**src/rtl/alu_ctrl_issue.sv**
```systemverilog
// -----------------------------------------------------------------------------
// alu_ctrl_issue
//   Decodes RV32I instructions into a 4-bit ALU operation code and hands the
//   result to EX through a registered valid/ready stage. The output stage is a
//   2-entry skid buffer: M (main) drives ex_*, S (skid) catches the op accepted
//   while M is stalled. id_ready is a flop, so an EX stall never creates a
//   combinational path back into decode.
//
// Ports
//   clk, rst        rising-edge clock, asynchronous active-high reset
//   flush           synchronous squash of M and S (highest priority)
//   id_valid/ready  decode-side handshake; id_instr, id_pc are the payload
//   ex_valid/ready  execute-side handshake
//   ex_alu_ctrl     ALU operation code
//   ex_src_imm      1: operand B is the immediate, 0: rs2
//   ex_illegal      opcode/funct not supported (ex_alu_ctrl = ILLEGAL_CTRL)
//   ex_pc           PC tag of the op
// -----------------------------------------------------------------------------
module alu_ctrl_issue #(
  parameter int unsigned PC_W         = 32,
  parameter logic [3:0]  ILLEGAL_CTRL = 4'b0000
) (
  input  logic            clk,
  input  logic            rst,
  input  logic            flush,
  input  logic            id_valid,
  output logic            id_ready,
  input  logic [31:0]     id_instr,
  input  logic [PC_W-1:0] id_pc,
  output logic            ex_valid,
  input  logic            ex_ready,
  output logic [3:0]      ex_alu_ctrl,
  output logic            ex_src_imm,
  output logic            ex_illegal,
  output logic [PC_W-1:0] ex_pc
);

  // Opcodes
  localparam logic [6:0] OP_R      = 7'b0110011;
  localparam logic [6:0] OP_I      = 7'b0010011;
  localparam logic [6:0] OP_LOAD   = 7'b0000011;
  localparam logic [6:0] OP_STORE  = 7'b0100011;
  localparam logic [6:0] OP_BRANCH = 7'b1100011;
  localparam logic [6:0] OP_LUI    = 7'b0110111;
  localparam logic [6:0] OP_AUIPC  = 7'b0010111;
  localparam logic [6:0] OP_JAL    = 7'b1101111;
  localparam logic [6:0] OP_JALR   = 7'b1100111;

  // ALU operation codes
  localparam logic [3:0] ALU_ADD  = 4'b0000;
  localparam logic [3:0] ALU_SUB  = 4'b0001;
  localparam logic [3:0] ALU_AND  = 4'b0010;
  localparam logic [3:0] ALU_OR   = 4'b0011;
  localparam logic [3:0] ALU_SLL  = 4'b0100;
  localparam logic [3:0] ALU_SLT  = 4'b0101;
  localparam logic [3:0] ALU_XOR  = 4'b0110;
  localparam logic [3:0] ALU_SRL  = 4'b0111;
  localparam logic [3:0] ALU_SLTU = 4'b1000;
  localparam logic [3:0] ALU_SRA  = 4'b1111;

  localparam logic [6:0] F7_ZERO = 7'b0000000;
  localparam logic [6:0] F7_ALT  = 7'b0100000;

  typedef struct packed {
    logic [3:0]      alu_ctrl;
    logic            src_imm;
    logic            illegal;
    logic [PC_W-1:0] pc;
  } entry_t;

  // Shared R/I-type funct3 mapping; alt selects SUB/SRA.
  function automatic logic [3:0] arith_ctrl(input logic [2:0] f3, input logic alt);
    logic [3:0] code;
    case (f3)
      3'b000:  code = alt ? ALU_SUB : ALU_ADD;
      3'b001:  code = ALU_SLL;
      3'b010:  code = ALU_SLT;
      3'b011:  code = ALU_SLTU;
      3'b100:  code = ALU_XOR;
      3'b101:  code = alt ? ALU_SRA : ALU_SRL;
      3'b110:  code = ALU_OR;
      default: code = ALU_AND;
    endcase
    return code;
  endfunction

  logic [6:0] opcode;
  logic [2:0] f3;
  logic [6:0] f7;
  logic       unused_instr_bits;

  assign opcode            = id_instr[6:0];
  assign f3                = id_instr[14:12];
  assign f7                = id_instr[31:25];
  assign unused_instr_bits = ^{id_instr[24:15], id_instr[11:7]};

  entry_t dec_entry;

  // Instruction decode; anything not matched below stays illegal.
  always_comb begin
    dec_entry          = '0;
    dec_entry.alu_ctrl = ILLEGAL_CTRL;
    dec_entry.src_imm  = 1'b0;
    dec_entry.illegal  = 1'b1;
    dec_entry.pc       = id_pc;
    case (opcode)
      OP_R: begin
        // funct7 0100000 only exists for SUB and SRA
        if ((f7 == F7_ZERO) ||
            ((f7 == F7_ALT) && ((f3 == 3'b000) || (f3 == 3'b101)))) begin
          dec_entry.alu_ctrl = arith_ctrl(f3, f7[5]);
          dec_entry.illegal  = 1'b0;
        end
      end
      OP_I: begin
        // ADDI carries immediate bits in [31:25], so bit 30 is not an opcode modifier
        dec_entry.alu_ctrl = (f3 == 3'b000) ? ALU_ADD : arith_ctrl(f3, f7[5]);
        dec_entry.src_imm  = 1'b1;
        dec_entry.illegal  = 1'b0;
      end
      OP_BRANCH: begin
        case (f3)
          3'b000, 3'b001: begin dec_entry.alu_ctrl = ALU_SUB;  dec_entry.illegal = 1'b0; end
          3'b100, 3'b101: begin dec_entry.alu_ctrl = ALU_SLT;  dec_entry.illegal = 1'b0; end
          3'b110, 3'b111: begin dec_entry.alu_ctrl = ALU_SLTU; dec_entry.illegal = 1'b0; end
          default: ;
        endcase
      end
      OP_LOAD, OP_STORE, OP_LUI, OP_AUIPC, OP_JAL, OP_JALR: begin
        dec_entry.alu_ctrl = ALU_ADD;
        dec_entry.src_imm  = 1'b1;
        dec_entry.illegal  = 1'b0;
      end
      default: ;
    endcase
  end

  logic   m_valid_q, m_valid_d;
  logic   s_valid_q, s_valid_d;
  logic   id_ready_q, id_ready_d;
  entry_t m_q, m_d;
  entry_t s_q, s_d;
  logic   id_fire;

  assign id_fire = id_valid & id_ready_q;

  // Skid-buffer next state. S is only ever occupied while M is, so M is always the older op.
  always_comb begin
    m_valid_d = m_valid_q;
    s_valid_d = s_valid_q;
    m_d       = m_q;
    s_d       = s_q;
    if (flush) begin
      m_valid_d = 1'b0;
      s_valid_d = 1'b0;
    end else if (s_valid_q) begin
      // id_ready is low here, so the only possible move is S -> M
      if (ex_ready) begin
        m_d       = s_q;
        s_valid_d = 1'b0;
      end
    end else if (!m_valid_q || ex_ready) begin
      m_valid_d = id_fire;
      if (id_fire) begin
        m_d = dec_entry;
      end
    end else if (id_fire) begin
      s_valid_d = 1'b1;
      s_d       = dec_entry;
    end
    id_ready_d = ~s_valid_d;
  end

  always_ff @(posedge clk or posedge rst) begin
    if (rst) begin
      m_valid_q  <= 1'b0;
      s_valid_q  <= 1'b0;
      id_ready_q <= 1'b1;
      m_q        <= '0;
      s_q        <= '0;
    end else begin
      m_valid_q  <= m_valid_d;
      s_valid_q  <= s_valid_d;
      id_ready_q <= id_ready_d;
      m_q        <= m_d;
      s_q        <= s_d;
    end
  end

  assign id_ready    = id_ready_q;
  assign ex_valid    = m_valid_q;
  assign ex_alu_ctrl = m_q.alu_ctrl;
  assign ex_src_imm  = m_q.src_imm;
  assign ex_illegal  = m_q.illegal;
  assign ex_pc       = m_q.pc;

endmodule

```
**config.mk**
```make
export PLATFORM = asap7
export DESIGN_NAME = alu_ctrl_issue
export DESIGN_NICKNAME = d
export VERILOG_FILES = /design/src/rtl/alu_ctrl_issue.sv
export SDC_FILE = /design/constraint.sdc
export NUM_CORES = 1
export LEC_CHECK = 0
export ABC_CLOCK_PERIOD_IN_PS = 330
export BUFFER_PORTS_ARGS = -buffer_cell BUFx2_ASAP7_75t_R
export CORE_ASPECT_RATIO = 1.25
export CORE_UTILIZATION = 35
export CORNER = TC
export CTS_CLUSTER_SIZE = 8
export DETAILED_ROUTE_END_ITERATION = 8
export GPL_ROUTABILITY_DRIVEN = 0
export PLACE_DENSITY = 0.57
export SYNTH_ARGS = -nofsm -noshare
export SYNTH_HDL_FRONTEND = slang
export SYNTH_SLANG_ARGS = --single-unit
```
**constraint.sdc**
```tcl
# times in ps, capacitances in fF
create_clock -name clk -period 330 [get_ports clk]
set_clock_uncertainty 20 [all_clocks]
set_input_delay 49.5 -clock clk [delete_from_list [all_inputs] [get_ports clk]]
set_output_delay 49.5 -clock clk [all_outputs]
set_load 5 [all_outputs]
```
==> results_dict.tcl <==
set metrics [dict create \
    outcome "finished clean" \
    grt_start_max_net_pins 70 \
    synth_cell_types 30 \
    h-tree-depth 3 \
    fmax_mhz 3210 \
    synth_common_cells "DFFASRHQNx1, NAND2x1, INVx1" \
    synth_top_cell_area_share_pct 50.0 \
    rsz0062_at_grt "no" \
    drt_wl_total_um 1220 \
    setup-tns-final_ps 0 \
    fp.dieW_um 13.7 \
    synth_flop_cell "DFFASRHQNx1" \
    dp_hpwl_um 852 \
    slew_violations 0 \
    critPathMaxStageDelay_ps 89 \
    wl_m3_um 584 \
    slew_headroom_pct 39.8 \
    drt-m2-wl_um 499 \
    io_buffers 93 \
    m4WireLength_um 85 \
    core-area_um2 167 \
    ys_seq_area_share_pct 50.0 \
    die_area_um2 228 \
    tightest_slew_ps 193 \
    syn_to_final_growth_pct 28.7 \
    layout_min_cycle_time_ps 311 \
    wl_per_cell_um 1.68 \
    viasPerCell 6.03 \
    critPathTopFamily "flip-flops" \
    finalNetCount 684 \
    yosys.cell_count.top_type "DFFASRHQNx1" \
    root_buffer "BUFx4" \
    grt.total_usage_pct 6.68 \
    maxCapViolCount 0 \
    synthArstFlopShare_pct 100 \
    p_leak_nw 52.6 \
    crit_chain "INVx2 -> BUFx6f -> NAND2x1 -> OA211x2 -> AO21x1" \
    worstPathBufferInverterCount 2 \
    final_hold_viol_count 0 \
    path_max_fanout 69 \
    drc 0 \
    cp-start-kind "register" \
    grt_pass1_wl_um 2000 \
    post_synth_instance_area_um2 60.0 \
    synth_seq_cells 79 \
    postRouteAntennaNets 0 \
    post-cts-setup-buffer-count 0 \
    cts_max_path_buffers 2 \
    p_per_area_mw_per_mm2 10200 \
    cp.required_ps 369 \
    overflow 0 \
    clk_pin_slew_ps 23 \
    whs_ps 4.12 \
    synthCells 404 \
    grt_pass1_vias 4227 \
    hp-class "primary input to register" \
    drtIter0Drc 62 \
    setup_viol 0 \
    yosysWarnings 1 \
    yosys.area.top_type "DFFASRHQNx1" \
    drive_gt1_share_pct 40.4 \
    syn_area_per_cell_um2 0.148 \
    drtPass1Iterations 3 \
    crit_path_top_delay_cell "DFFASRHQNx1" \
    clk_latency_ps 62 \
    end_kind "register" \
    critPathKind "register to register" \
    crit_arrival_ps 350 \
    diodes 0 \
    vdd_drop_max_v 0.00227 \
    cts_tree "built" \
    cts_resized 0 \
    cts_buffers 9 \
    n_fill_cell 892 \
    rows 53 \
    design.portCount 109 \
    fp.dieH_um 16.6 \
    finalCritPeriodShare_pct 94.3 \
    synthTopCellsByArea "DFFASRHQNx1, NAND2x1, OA211x2" \
    dr_total_vias 4375 \
    clkSinkCount 79 \
    initial_core_util_pct 35.9 \
]
## worst paths after layout
check	from	end	depth (start not counted)	slack, ps
max in group asynchronous	rst	ex_pc[31]$_DFFE_PP0P_	5	194
worst min-delay path	id_pc[5]	s_q[5]$_DFFE_PP0P_	4	4
worst max-delay path	s_valid_q$_DFF_PP0_	ex_pc[25]$_DFFE_PP0P_	5	19
worst min register to register	s_q[6]$_DFFE_PP0P_	s_q[6]$_DFFE_PP0P_	1	38
min in group asynchronous	rst	s_q[29]$_DFFE_PP0P_	4	9
worst max register to register	s_valid_q$_DFF_PP0_	ex_pc[25]$_DFFE_PP0P_	5	19
## sequential cells by signal, indices dropped and copies added, names as in the netlist
| signal | cells |
|---|---|
| s_q | 38 |
| ex_pc | 32 |
| ex_alu_ctrl | 4 |
| ex_illegal | 1 |
| ex_src_imm | 1 |
| ex_valid | 1 |
| id_ready | 1 |
| s_valid_q | 1 |
## power by group
group | total [mW] | leakage [nW] | internal [mW] | switching [mW]
Combinational | 0.241 | 36.2 | 0.108 | 0.133
Clock | 0.182 | 2.11 | 0.0874 | 0.0948
Sequential | 0.366 | 14.3 | 0.328 | 0.0377
Total | 0.789 | 52.6 | 0.524 | 0.265
## what timing repair did
| action | 4_1_cts | 5_1_grt |
|---|---|---|
| hold buffers | 38 | 8 |
| endpoints found under the hold margin | 45 | 8 |
| setup endpoints to repair | 0 | 0 |
## through the flow
stage	std cells	cell area (um2)	total power [mW]	util, %	setup slack [ps]
finish	725	77.1	0.789	46.2	18.9
global route	725	77.1	0.816	46.2	12.8
CTS	717	76.6	0.793	45.9	25.4
detailed placement	664	72.1	0.607	43.2	29.6
global placement	664	72.1	0.604	43.2	31.9
floorplan	482	63.4	0.547	-	63.8
## placed cells by master, fill, tap and decap left out
| cell | count |
|---|---|
| BUFx8 | 2 |
| AOI221x1 | 5 |
| BUFx6f | 7 |
| AOI211x1 | 1 |
| AO21x1 | 36 |
| BUFx2 | 140 |
| AND3x2 | 1 |
| NAND2x2 | 1 |
| AOI22x1 | 1 |
| OA211x2 | 34 |
| AND2x2 | 6 |
| BUFx10 | 1 |
| DFFASRHQNx1 | 79 |
| OR4x1 | 1 |
| INVx3 | 1 |
| TIEHIx1 | 79 |
| OAI21x1 | 4 |
| OA21x2 | 28 |
| OR3x1 | 4 |
| INVx2 | 3 |
| AND3x1 | 8 |
| OR2x2 | 6 |
| AND4x2 | 2 |
| AND4x1 | 4 |
| AOI21x1 | 20 |
| INVx1 | 48 |
| AND5x2 | 1 |
| OR5x1 | 1 |
| BUFx3 | 3 |
| INVx4 | 1 |
| BUFx4 | 9 |
| XOR2x2 | 1 |
| OA31x2 | 3 |
| NAND2x1 | 60 |
| NOR2x1 | 18 |
## metal layers
layer / GRT usage [%] / part of all wire [%]
M7: 0 / 0
M6: 0 / 0
M5: 2.69 / 4.1
M4: 2.12 / 7.0
M3: 13.0 / 48
M2: 15.0 / 41
## logic make-up after synthesis
kind of cell,synth area share (%)
xor+xnor,0.268
buf+inv,7.86
compound gates,24.6
other cells,0.0730
simple gates,17.2
flops,50.0
## tightest hold or removal path: stages
cell,delay (ps)
BUFx2,15
BUFx2,19
NOR2x1,11
AOI21x1,8
## area by class of cell
| class | count | area, um2 | area share (%) |
|---|---|---|---|
| flip-flops and latches | 79 | 29.9 | 38.8 |
| multi-input cells | 246 | 25.3 | 32.7 |
| repair buffers | 149 | 11.4 | 14.8 |
| tie cells | 79 | 3.46 | 4.48 |
| well taps | 106 | 3.09 | 4.01 |
| inverters | 51 | 2.27 | 2.95 |
| clock buffers | 13 | 1.55 | 2.00 |
| clock inverters | 2 | 0.160 | 0.208 |
(Power assumes the default switching activity.)
